<file path="src/rtl/maxnet_driver.sv">
// maxnet_driver: buffers host vector sets and runs them through
// the Maxnet responder one at a time, streaming each result back.
module maxnet_driver #(
  parameter int W       = 32,
  parameter int DEPTH   = 4,
  parameter int TIMEOUT = 1024
) (
  input  logic                       clk,
  input  logic                       rst,
  input  logic                       load_en,
  input  logic [4*W-1:0]             load_vec,
  input  logic                       go,
  input  logic                       mx_done,
  input  logic [W-1:0]               mx_result,
  output logic                       mx_start,
  output logic [W-1:0]               mx_x1,
  output logic [W-1:0]               mx_x2,
  output logic [W-1:0]               mx_x3,
  output logic [W-1:0]               mx_x4,
  output logic                       res_valid,
  output logic [W-1:0]               res_data,
  output logic [$clog2(DEPTH)-1:0]   res_index,
  output logic [$clog2(DEPTH+1)-1:0] count,
  output logic                       busy,
  output logic                       finished,
  output logic                       timeout_err
);

  localparam int AW = $clog2(DEPTH);
  localparam int CW = $clog2(DEPTH+1);
  localparam int TW = $clog2(TIMEOUT+1);

  typedef enum logic [1:0] {
    IDLE, ISSUE, WAIT, FINISH
  } state_t;

  state_t         state;
  logic [4*W-1:0] mem [DEPTH];
  logic [AW-1:0]  wr_ptr;
  logic [AW-1:0]  rd_ptr;
  logic [AW-1:0]  rd_nxt;
  logic [TW-1:0]  wcnt;
  logic           armed;
  logic           wr_en;
  logic [CW-1:0]  cnt_upd;
  logic [4*W-1:0] first_vec;
  logic [4*W-1:0] next_vec;
  logic           last;
  logic           hit;
  logic           tmo;

  assign wr_en   = (state == IDLE) && load_en
                 && (count < CW'(DEPTH));
  assign cnt_upd = count + CW'(wr_en);
  // a load coinciding with go may be filling slot 0
  assign first_vec = (wr_en && wr_ptr == '0)
                   ? load_vec : mem[0];
  assign rd_nxt   = rd_ptr + AW'(1);
  assign next_vec = mem[rd_nxt];
  assign last     = (CW'(rd_ptr) + CW'(1)) == count;
  assign hit      = armed && mx_done;
  assign tmo      = wcnt == TW'(TIMEOUT-1);

  always_ff @(posedge clk) begin
    if (wr_en) mem[wr_ptr] <= load_vec;
  end

  always_ff @(posedge clk) begin
    if (rst) begin
      state       <= IDLE;
      wr_ptr      <= '0;
      rd_ptr      <= '0;
      count       <= '0;
      wcnt        <= '0;
      armed       <= 1'b0;
      mx_start    <= 1'b0;
      mx_x1       <= '0;
      mx_x2       <= '0;
      mx_x3       <= '0;
      mx_x4       <= '0;
      res_valid   <= 1'b0;
      res_data    <= '0;
      res_index   <= '0;
      busy        <= 1'b0;
      finished    <= 1'b0;
      timeout_err <= 1'b0;
    end else begin
      mx_start  <= 1'b0;
      res_valid <= 1'b0;
      finished  <= 1'b0;
      unique case (state)
        IDLE: begin
          if (wr_en) begin
            wr_ptr <= wr_ptr + AW'(1);
            count  <= cnt_upd;
          end
          if (go) begin
            busy <= 1'b1;
            if (cnt_upd != '0) begin
              timeout_err <= 1'b0;
              rd_ptr      <= '0;
              mx_start    <= 1'b1;
              {mx_x4, mx_x3, mx_x2, mx_x1} <= first_vec;
              state       <= ISSUE;
            end else begin
              state <= FINISH;
            end
          end
        end
        ISSUE: begin
          wcnt  <= '0;
          armed <= 1'b0;
          state <= WAIT;
        end
        WAIT: begin
          wcnt <= wcnt + TW'(1);
          // a done still high from the last run must drop first
          if (!mx_done) armed <= 1'b1;
          if (hit) begin
            res_valid <= 1'b1;
            res_data  <= mx_result;
            res_index <= rd_ptr;
            if (last) begin
              state <= FINISH;
            end else begin
              rd_ptr   <= rd_nxt;
              mx_start <= 1'b1;
              {mx_x4, mx_x3, mx_x2, mx_x1} <= next_vec;
              state    <= ISSUE;
            end
          end else if (tmo) begin
            timeout_err <= 1'b1;
            state       <= FINISH;
          end
        end
        FINISH: begin
          finished <= 1'b1;
          count    <= '0;
          wr_ptr   <= '0;
          busy     <= 1'b0;
          state    <= IDLE;
        end
        default: state <= IDLE;
      endcase
    end
  end

endmodule

</file>
<file path="config.mk">
export PLATFORM = ihp-sg13g2
export DESIGN_NAME = maxnet_driver
export DESIGN_NICKNAME = d
export VERILOG_FILES = /design/src/rtl/maxnet_driver.sv
export SDC_FILE = /design/constraint.sdc
export NUM_CORES = 1
export LEC_CHECK = 0
export ABC_AREA = 1
export BUFFER_PORTS_ARGS = -buffer_cell sg13g2_buf_1
export CORE_AREA = 22 22 373 376
export CTS_CLUSTER_DIAMETER = 150
export DETAILED_ROUTE_END_ITERATION = 8
export DIE_AREA = 0 0 395 398
export PLACE_DENSITY = 0.79
export SLEW_MARGIN = 20
export SYNTH_ARGS = -nofsm -noshare
export SYNTH_HDL_FRONTEND = slang
export SYNTH_SLANG_ARGS = --single-unit
</file>
<file path="constraint.sdc">
create_clock -name clk -period 1.45 [get_ports clk]
set_clock_uncertainty 0.1 [all_clocks]
set_input_delay 0.0725 -clock clk [delete_from_list [all_inputs] [get_ports clk]]
set_output_delay 0.0725 -clock clk [all_outputs]
set_load 0.1 [all_outputs]
</file>
; ---- Word level (Yosys, flattened, before mapping)
; Memories as Yosys holds them, arrays and structs flattened.
; Cells that the tools add are included.
; Widths: inputs -> output; s select.
[classes]
bitwise = 1
addsub = 5
n_mux = 55
n_eq_ne = 14
n_reduce_logical = 18
n_lt_le_gt_ge = 1
[op_table]
columns = operator, count
row1 = $mux 32, 16
row2 = $pmux 32 s2, 4
row3 = $mux 128, 1
row4 = $pmux 11 s2, 1
row5 = $mux 2, 10
row6 = $mux 1, 14
row7 = $ne 2x2->1 const B, 7
row8 = $add 11x1->11 const B, 1
row9 = $eq 11x10->1 const B, 1
row10 = $reduce_and 2->1, 5
row11 = $reduce_and 5->1, 2
row12 = $pmux 1 s2, 4
row13 = $pmux 2 s2, 2
row14 = $pmux 2 s4, 1
row15 = $pmux 3 s2, 1
row16 = $reduce_bool 2->1, 3
row17 = $add 2x1->2 const B, 2
row18 = $eq 2x2->1 const B, 2
row19 = $logic_and 1x1->1, 4
row20 = $logic_not 2->1, 2
row21 = $add 2x1->3 const B, 1
row22 = $add 3x1->3, 1
row23 = $eq 3x3->1, 1
row24 = $lt 3x3->1 const B, 1
row25 = 7 further kinds, 7
[totals]
output_inout_bits = 170
ram_bits = 512
word_cells = 112
inputBits = 165
regBits = 188
memories = 1
[memory_table]
columns = memory, depth, width, read_ports, rd_clocked_by_memory_dff, wr, line
row1 = mem, 4, 128, 2, 0, 1, 38  ; logic [4*W-1:0] mem [DEPTH];

; ---- Depth between registers and ports, before layout
; Gate-level depths: netlist of the first run.
[logic_depth]
depth_word = 8
mapped_depth = 15
ltp_nobuf = 10

; ---- Least setup slack after synthesis of the first run
; Ideal clock, no wire load.
[synth_path]
path_type = reg-to-reg
from = register count[2]
to = register mx_x1[28]
period_less_slack_ns = 1.713
n_path_buf = 6
setup_slack_ns = -0.263
setup_time_ns = 0.132
t_arrival_ns = 1.481
t_required_ns = 1.218
stages_incl_launch_ff = 15
cell_sequence = dfrbpq_1 > buf_2 > nor2_1 > and2_1 > buf_8 > nor2_2 > nand2_2 > nand2_2 > buf_4 > nand2_2 > buf_8 > buf_16 > buf_16 > nand2_2 > a21oi_2
[synth_between]
elab_chain_cells = 7
word_cells_on_any_way = 13
classes_between = 1 x add/sub / 1 x order compare / 3 x eq/ne / 4 x mux / 4 x reduce/logical
[synth_rtl]
columns = element, line
row1 = start: declaration, 23  ; output logic [$clog2(DEPTH+1)-1:0] count,
row2 = start signal: assignment, 95  ; count <= cnt_upd;
row3 = "parallel branches: the longest is 7 deep, another holds $lt 3x3->1", -
row4 = end signal: assignment, 103  ; {mx_x4, mx_x3, mx_x2, mx_x1} <= first_vec;
row5 = end signal: assignment, 128  ; {mx_x4, mx_x3, mx_x2, mx_x1} <= next_vec;
row6 = end: declaration, 16  ; output logic [W-1:0] mx_x1,
; Parallel ways; which one is timed is not known. The select of a mux whose other input is x is not followed.
; A chain may end at the register's enable or synchronous reset.

; ---- Worst setup path in the final report of the first run
[layout_path]
from = register rd_ptr[0]
to = register mx_x1[17]
[layout_between]
elab_chain_cells = 5
word_cells_on_any_way = 9
classes_between = 2 x add/sub / 2 x eq/ne / 3 x mux / 1 x reduce/logical / 1 x memory
[layout_rtl]
columns = element, line
row1 = start: declaration, 40  ; logic [AW-1:0] rd_ptr;
row2 = start signal: assignment, 126  ; rd_ptr <= rd_nxt;
row3 = $add 2x1->2, 58  ; assign rd_nxt = rd_ptr + AW'(1);
row4 = $mem_v2 4x128, -
row5 = $mux 32, 123  ; if (last) begin
row6 = $mux 32, 119  ; if (hit) begin
row7 = $pmux 32 s2, 91  ; unique case (state)
; Several ways; a longest one is shown, not always the timed one. The select of a mux whose other input is x is not followed.

==> run summary, run 1 <==
Seq/Total Area, Yosys: 56.1%
TNS Setup: -4040 ps
CTS tree: built
Final worst path period share: 107%
Routability congestion estimate: 0.545
First-pass GRT wire length: 220000 um
Die Width: 395 um
Metal4 WL post-DR: 8760 um
Critical Path End Type: flop
Simple-Gate Fraction of Synth Area: 21.7%
CP startpoint kind: flop
Fin. max-slew vios: 0
Compound-Gate Fraction of Synth Area: 14.2%
Vias: 31700
Site row count: 93
Clock root cell: buf_16
Pleak: 3170 nW
Reg area: 34300 sq um
Initial core utilization: 49.6%
DR top layer: Metal5
Final setup margin: -104 ps
WL Metal2: 81000 um
H-tree depth: 4
Cts bufs inserted: 105
Synth-to-layout area growth: 39.6%
Status: complete, but fails checks
Pwr/cell area: 888 nW/um^2
Routed WL: 155000 um
MaxCap Viol Count: 0
Final Critical Period: 1550 ps
Initial antenna violation count: 1
Failing checks: fanout limit, setup timing
Worst-margin pin slew: 498 ps
Arrival time worst endpoint: 1680 ps
XOR/XNOR share of the synthesized area: 0.0949%
Final Hold Fails: 0
Antenna Nets Post-Route: 0
Metal3 wire len: 65000 um
Multi-input gate area: 22600 sq um
Commonest non-fill, non-tap cell in the layout: nand2_1
1st-pass router iterations: 5
CP peak stage delay: 210 ps
Die area: 157000 sq um
Max-slew headroom: 80.1%
Syn Area/Cell: 16.7 sq um
Chip height: 398 um
Mapped Cells: 3670
Crit Path Max Fanout: 8
Hold WC Path Type: in2reg
Synth cell types: 31
Max-fanout violation count: 1
Gr ovfl total: 0
Clk pin slew, worst setup/hold paths: 30 ps
Worst Setup Path Type: reg2reg
Maximum root-to-sink buffer count: 3
Worst Path Required: 1570 ps
Synth Cell Area: 61200 sq um
Top-level port count: 335
Post-place setup slack: -201 ps
Drt wl/cell: 28.3 um
TAP cells: 0
Mux contribution to synthesized area: 0%
# setup viols final: 94
FILL cells: 5205
Vias per cell: 5.81
Ys Warns: 1
Most frequent cells in the layout: nand2_1 (855), tiehi (700), dfrbpq_1 (693)
Achievable clock frequency: 644 MHz
Largest net degree at the start of global routing: 17
Clk sinks: 700
Peak VDD IR: 0.0215 V
PortBufs: 334
Number of DRC markers in iteration 0: 2289
Drt drc: 0
Hpwl dp: 107000 um
RSZ-0062 raised after global routing: yes
Power Total: 75.8 mW
CP most frequent cell: nand2_2
Slowest-stage cell, CP: dfrbpq_2
Critical-path cell list: xor2_1, xnor2_1, nand2_2, nand2_2, nand2_2, buf_8, buf_2, buf_8, buf_16, nand2_1, a21oi_1
Main combinational cell family by area after synthesis: simple AND/OR/NAND/NOR gates
Gr usage total: 11.8%
#FFs+latches synth: 700
Clk Latency, worst-skew pair: 350 ps
Share of layout cells above drive strength 1: 16.2%
Vias in the first global route: 30800
Commonest register cell after synthesis: dfrbpq_1
Core area: 123000 sq um
Nets: 5623
[metal layers]
metal | global-route usage (%) | vias up
Metal1 | - | 15700
Metal5 | 0 | -
Metal4 | 0.313 | 14
Metal3 | 18.4 | 1318
Metal2 | 29.4 | 14700
[through the flow]
| step | utilization, % | area [sq um] | hold WS (ps) | std cells |
|---|---|---|---|---|
| detailed placement | 59.3 | 73200 | 136 | 5122 |
| finish | 69.2 | 85400 | 151 | 5466 |
| global placement | 59.3 | 73200 | 131 | 5122 |
| floorplan | - | 66300 | 71.5 | 4369 |
| CTS | 66.0 | 81400 | 67.7 | 5417 |
| global route | 69.2 | 85400 | 56.4 | 5466 |
[cell families after synthesis]
group / after synthesis
buffers and inverters: 471
other: 1
AND/OR/NAND/NOR: 1641
flip-flops: 700
AO/OA/AOI/OAI: 853
XOR/XNOR: 4
[state kept, by name (all words and copies together) (netlist names)]
signal / flops
busy: 1
armed: 1
mx_x1: 32
mx_start: 1
res_valid: 1
mx_x3: 32
res_index: 2
res_data: 32
mx_x4: 32
timeout_err: 1
wr_ptr: 2
rd_ptr: 2
count: 3
state: 2
mx_x2: 32
finished: 1
mem: 512
wcnt: 11
[cell type report]
class	instances	share of cell area (%)
clock buffer	113	6.00
sequential	700	40.2
tie	700	5.95
timing repair buffer	1268	20.2
inverter	185	1.22
multi-input combinational	2498	26.5
antenna	1	0.00637
clock inverter	1	0.0127
[power breakdown]
| part | switching, mW | internal [mW] |
|---|---|---|
| clock | 5.91 | 11.3 |
| combinational | 12.3 | 8.86 |
| sequential | 2.40 | 35.0 |
| total | 20.6 | 55.2 |
[worst max-delay path, delay by kind of cell, from the launching register on]
kind | cells | cell delay [ps]
simple gates | 4 | 350
compound gates | 1 | 80
buf+inv | 4 | 370
flops | 1 | 210
xor+xnor | 2 | 320
[synth_stat cells, types with 10 or more instances]
cell        n  share of area (%)
a21oi_1    85                1.3
a21oi_2    90                2.1
a22oi_1   255                4.5
and2_1    128                1.9
buf_1      51               0.61
buf_16     11               0.82
buf_2     115                1.7
buf_4      73                1.7
buf_8      36                1.4
dfrbpq_1  700                 56
inv_1     180                1.6
nand2_1   972                 12
nand2_2    94                1.7
nand2b_1  129                1.9
nand3_1   264                3.9
nor2_1     28               0.33
nor3_1     10               0.15
o21ai_1   422                6.3
[path summary, 6_finish.rpt]
path | slack [ps] | startpoint | cells past startpoint | end
max | -100 | rd_ptr[0] | 11 | mx_x1[17]
min | 150 | load_en | 7 | count[0]
max reg2reg | -100 | rd_ptr[0] | 11 | mx_x1[17]
min reg2reg | 190 | mem[1][119] | 2 | mem[1][119]
[timing repair]
item | 4_1_cts | 5_1_grt
pin swaps | 11 | 95
resized for setup | 44 | 396
hold endpoints to repair | 545 | 0
setup buffers | 18 | 54
hold buffers | 164 | 0
setup endpoints to repair | 341 | 246
(Power assumes the default switching activity.)
==> inputs of run 2 (changes only) <==
Settings changed: CTS_BUF_LIST set to sg13g2_buf_8 sg13g2_buf_16.
Clock period 1.45 ns to 1.4 ns, I/O delays scaled along.
==> run 2 against run 1 <==
The flow still finishes with violations (fanout limit, setup timing); utilization up 1.6 points; count of clock-buffer cells in the layout unchanged; worst hold slack got worse by 78 ps; clock power is 4% higher; die area stayed put; power is 4.8% higher; setup slack better by 36 ps; largest power group unchanged.
==> run summary, run 2 (synthesized netlist as in run 1, its figures left out) <==
Synth-to-layout area growth: 42.7%
Arrival time worst endpoint: 1570 ps (-110 ps)
Clk sinks: 700 (unchanged)
Critical Path End Type: flop
Nets: 5697 (+1.3%)
Clk pin slew, worst setup/hold paths: 30 ps (about the same)
Routed WL: 154000 um (-0.42%)
Critical Path Start: state[1]
Hpwl dp: 107000 um (+0.38%)
Power Total: 79.5 mW (+4.8%)
Vias in the first global route: 31100 (+0.85%)
Largest register by flop count: mem
Final setup margin: -68.1 ps (+35.8 ps)
Worst Setup Path Type: reg2reg
Worst Path Required: 1500 ps (-70 ps)
Reg2Reg Depth: 10 (-1)
Initial antenna violation count: 0 (-1)
MaxCap Viol Count: 0 (unchanged)
Failing checks: fanout limit, setup timing
Routability congestion estimate: 0.540 (-1.0%)
Antenna Nets Post-Route: 0 (unchanged)
Share of layout cells above drive strength 1: 16.1% (-0.017 points)
# diodes: 0 (-1)
Chip height: 398 um (unchanged)
Hold WC Path Type: in2reg
Maximum root-to-sink buffer count: 3 (unchanged)
Pleak: 3110 nW (-1.8%)
Setup slack, reg-to-reg: -70 ps (+40 ps)
HP Start: rst
Fin cells: 5539 (+1.3%)
First-pass GRT wire length: 223000 um (+1.2%)
Initial core utilization: 49.6% (unchanged)
Most frequent cells in the layout: nand2_1 (870), buf_1 (737), tiehi (700)
Gr usage total: 11.9% (+0.11 points)
Largest net degree at the start of global routing: 17 (unchanged)
Drt wl/cell: 27.8 um (-1.7%)
Worst-margin pin slew: 470 ps (-27.8 ps)
Clk Latency, worst-skew pair: 350 ps (about the same)
R2r startpoint: state[1]
Site row count: 93 (unchanged)
Final Critical Period: 1470 ps (-85.8 ps)
Achievable clock frequency: 681 MHz (+5.8%)
Number of DRC markers in iteration 0: 2285 (-0.17%)
Top-level port count: 335 (unchanged)
# setup viols final: 212 (+130%)
CP startpoint kind: flop
CTS tree: built
Vias: 31800 (+0.21%)
Max reg flops: 512 (unchanged)
Final Hold Fails: 0 (unchanged)
Max-slew headroom: 81.2% (+1.1 points)
Max-fanout violation count: 1 (unchanged)
Crit Path Max Fanout: 8 (unchanged)
1st-pass router iterations: 5 (unchanged)
Die Width: 395 um (unchanged)
Pwr/cell area: 910 nW/um^2 (+2.5%)
RSZ-0062 raised after global routing: yes
H-tree depth: 4 (unchanged)
Drt drc: 0 (unchanged)
TAP cells: 0 (unchanged)
Die area: 157000 sq um (unchanged)
Hold Crit Endpoint: mx_x3[23]
Peak VDD IR: 0.0219 V (+1.9%)
PortBufs: 334 (unchanged)
Clock root cell: buf_16
Hold Crit Depth: 3 (-4)
R2R Path End: mem[2][77]
Inst Count DP: 5197 (+1.5%)
Final worst path period share: 105% (-2.3 points)
Core area: 123000 sq um (unchanged)
Fin. max-slew vios: 0 (unchanged)
Cts bufs inserted: 105 (unchanged)
Vias per cell: 5.74 (-1.1%)
Gr ovfl total: 0 (unchanged)
Status: complete, but fails checks
Commonest non-fill, non-tap cell in the layout: nand2_1
-- run 2: cell types whose count changed in the layout (fill, tap and decap cells not counted), sizes merged --
cell and delta:
antennanp -1, buf +75, dlygate4sd3 -1
-- run 2: timing repair --
action	4_1_cts	5_1_grt
endpoints found under the hold margin	522	0
gates resized for setup	90	416
endpoints found under the setup margin	447	392
setup buffers	22	45
pin swaps	28	112
hold buffers	162	0
-- run 2: power breakdown --
part / switching, mW / internal [mW] / total, mW
registers: 2.53 / 36.2 / 38.8
logic: 12.7 / 10.1 / 22.8
clock network: 6.14 / 11.7 / 17.9
-- run 2: routing by layer --
layer,global-route usage (%),up-vias,part of all wire (%),wire [um]
Metal1,-,15800,-,-
Metal2,29.3,14600,52,79800
Metal3,18.8,1342,42,65400
Metal4,0.497,13,5.7,8850
Metal5,0,-,0.071,109
-- run 2: cell type report --
type,instances,area [sq um]
timing repair buffer,1342,19200
fill,4996,36000
clock inverter,1,10.9
sequential,700,34300
clock buffer,113,5130
tie,700,5080
multi-input combinational,2498,22600
inverter,185,1050
-- run 2: critical path, cell delays in order, from the launching register on --
cell and delay, ps:
dfrbpq_2 190, nor2_2 70, buf_2 90, and2_2 120
buf_1 70, nand2b_1 80, nand2b_2 180, buf_16 130
buf_16 90, buf_16 70, o21ai_1 120
-- run 2: worst max path at each step --
stage	endpoint	slack, ps	depth (start not counted)
after floorplan	mx_x1[28]	-100	14
after global placement	mx_x3[7]	-120	11
after detailed placement	mx_x3[25]	-320	11
after CTS	mx_x2[3]	-40	9
after global routing	mx_x2[3]	-140	12
final	mem[2][77]	-70	10
-- run 2: metrics by stage --
stage	TNS, ps	setup WS, ps	hold WS [ps]	cell area, sq um	util [%]
final	-4920	-68.1	72.9	87300	70.8
after global routing	-21500	-138	36.8	87300	70.8
after CTS	-1220	-44.9	35.0	82800	67.1
after detailed placement	-33890	-317	134	74300	60.2
after global placement	-18050	-117	130	74300	60.2
after floorplan	-9210	-100	69.0	66300	-
==> inputs of run 3 (changes only) <==
Settings changed: CORE_AREA 22 22 373 376 to 18 18 369 372, DIE_AREA 0 0 395 398 to 0 0 387 390.
==> run 3 against run 2 <==
The run still ends with fanout limit, setup timing unresolved; non-clock buffer count up 22; power grew 0.33%; worst hold slack improved by 87 ps; wire length up 2.0%; sequential share of layout area fell by 0.059 points; final cell count grew 0.40%; largest power group unchanged.
==> run summary, run 3 (synthesized netlist as in run 1, its figures left out) <==
Final Critical Period: 1560 ps (+87.5 ps)
Clk pin slew, worst setup/hold paths: 30 ps (about the same)
Status: complete, but fails checks
Chip height: 390 um (-2.0%)
Vias: 32300 (+1.6%)
Top-level port count: 335 (unchanged)
Pwr/cell area: 911 nW/um^2 (+0.18%)
Hpwl dp: 107000 um (-0.14%)
Final setup margin: -156 ps (-87.5 ps)
Initial antenna violation count: 0 (unchanged)
MaxCap Viol Count: 0 (unchanged)
TAP cells: 0 (unchanged)
Final Hold Fails: 0 (unchanged)
PortBufs: 334 (unchanged)
Die Width: 387 um (-2.0%)
Gr ovfl total: 0 (unchanged)
Nets: 5719 (+0.39%)
Fin area: 87500 sq um (+0.15%)
Hold Crit Endpoint: res_data[1]
Site row count: 93 (unchanged)
Maximum root-to-sink buffer count: 3 (unchanged)
Cts bufs inserted: 105 (unchanged)
Reg2Reg Depth: 12 (+2)
H-tree depth: 4 (unchanged)
# diodes: 0 (unchanged)
Most frequent cells in the layout: nand2_1 (870), buf_1 (762), tiehi (700)
Achievable clock frequency: 643 MHz (-5.6%)
Core area: 123000 sq um (-0.14%)
Hold WC Path Type: in2reg
DP Area: 74000 sq um (-0.37%)
Peak VDD IR: 0.0460 V (+110%)
CP startpoint kind: flop
# setup viols final: 158 (-25%)
Routability congestion estimate: 0.522 (-3.4%)
Final worst path period share: 111% (+6.2 points)
R2r startpoint: rd_ptr[0]
Post-place setup slack: -119 ps (+198 ps)
Gr usage total: 12.5% (+0.61 points)
Worst Path Required: 1530 ps (+30 ps)
Setup slack, reg-to-reg: -160 ps (-90 ps)
Max-slew headroom: 79.4% (-1.8 points)
Clk Latency, worst-skew pair: 350 ps (about the same)
Max-fanout violation count: 1 (unchanged)
Worst Setup Path Type: reg2reg
Max reg flops: 512 (unchanged)
Final core occ: 71.0% (+0.20 points)
TNS Setup: -11160 ps (-6240 ps)
Share of layout cells above drive strength 1: 16.2% (+0.062 points)
Synth-to-layout area growth: 43.0%
Commonest non-fill, non-tap cell in the layout: nand2_1
Failing checks: fanout limit, setup timing
Fin. max-slew vios: 0 (unchanged)
RSZ-0062 raised after global routing: yes
Antenna Nets Post-Route: 0 (unchanged)
Clock root cell: buf_16
Worst-margin pin slew: 517 ps (+46.2 ps)
Clk sinks: 700 (unchanged)
Number of DRC markers in iteration 0: 2360 (+3.3%)
Largest register by flop count: mem
Drt drc: 0 (unchanged)
Hold Crit Depth: 4 (+1)
Pleak: 3090 nW (-0.93%)
R2R Path End: mx_x1[3]
Routed WL: 157000 um (+2.0%)
Crit Path Max Fanout: 8 (unchanged)
Vias in the first global route: 31200 (+0.57%)
First-pass GRT wire length: 225000 um (+1.2%)
Critical Path End Type: flop
Die area: 151000 sq um (-4.0%)
CTS tree: built
HP Start: mx_result[1]
Largest net degree at the start of global routing: 17 (unchanged)
1st-pass router iterations: 5 (unchanged)
Initial core utilization: 49.7% (+0.068 points)
Vias per cell: 5.81 (+1.2%)
Drt wl/cell: 28.3 um (+1.6%)
Arrival time worst endpoint: 1690 ps (+120 ps)
run 3: cell count changes in the layout (fill, tap and decap cells not counted), moves of 8 or more:
| cell | change |
|---|---|
| a21oi_1 | -8 |
| a21oi_2 | +8 |
| buf_1 | +25 |
| buf_16 | +8 |
| buf_2 | +22 |
| buf_4 | -13 |
| buf_8 | -21 |
run 3: routing by layer:
layer | global-route usage [%] | up-vias | wire, um
Metal5 | 0 | - | 187
Metal3 | 20.0 | 1589 | 67000
Metal1 | - | 15900 | -
Metal4 | 0.419 | 37 | 10100
Metal2 | 30.4 | 14800 | 80000
run 3: how the worst max path moves through the flow:
stage          startpoint   endpoint  slack [ps]
4_1_cts         rd_ptr[1]  mx_x3[12]         -90
5_1_grt         rd_ptr[0]  mx_x2[12]        -220
6_report        rd_ptr[0]   mx_x1[3]        -160
2_1_floorplan    count[2]  mx_x1[28]        -100
3_3_place_gp     state[1]  mx_x3[21]        -100
3_5_place_dp     state[1]  mx_x4[28]        -120
run 3: critical path: stages (launching register included):
cell and delay (ps):
dfrbpq_2 200, xor2_1 170, xnor2_1 150, nand2_2 80, nand2_2 50, buf_8 80
nand2_2 130, buf_8 120, buf_16 90, buf_8 80, buf_16 80, nand2_2 30
a21oi_2 70
run 3: repair_timing:
action,in CTS,in global routing
setup buffers,45,51
hold endpoints to repair,545,0
setup endpoints to repair,430,435
resized for setup,211,295
pin swaps,56,54
hold buffers,163,0
run 3: cell type report:
cell class	instances	area, sq um
clock inverter	1	10.9
fill	5040	35700
timing repair buffer	1364	19300
multi-input combinational	2498	22600
inverter	185	1050
tie	700	5080
sequential	700	34300
clock buffer	113	5130
run 3: stage by stage:
stage                     power [mW]  instances  hold WS, ps
after floorplan                 51.3       4369         69.0
after global placement          57.3       5199          132
after detailed placement        58.1       5199          139
after CTS                       77.6       5519         25.7
after global routing            82.6       5561         81.6
final                           79.7       5561          160
run 3: power by group:
group          internal [mW]  switching, mW
registers               36.2           2.56
logic                   10.0           13.0
clock network           11.7           6.21
total                   58.0           21.7
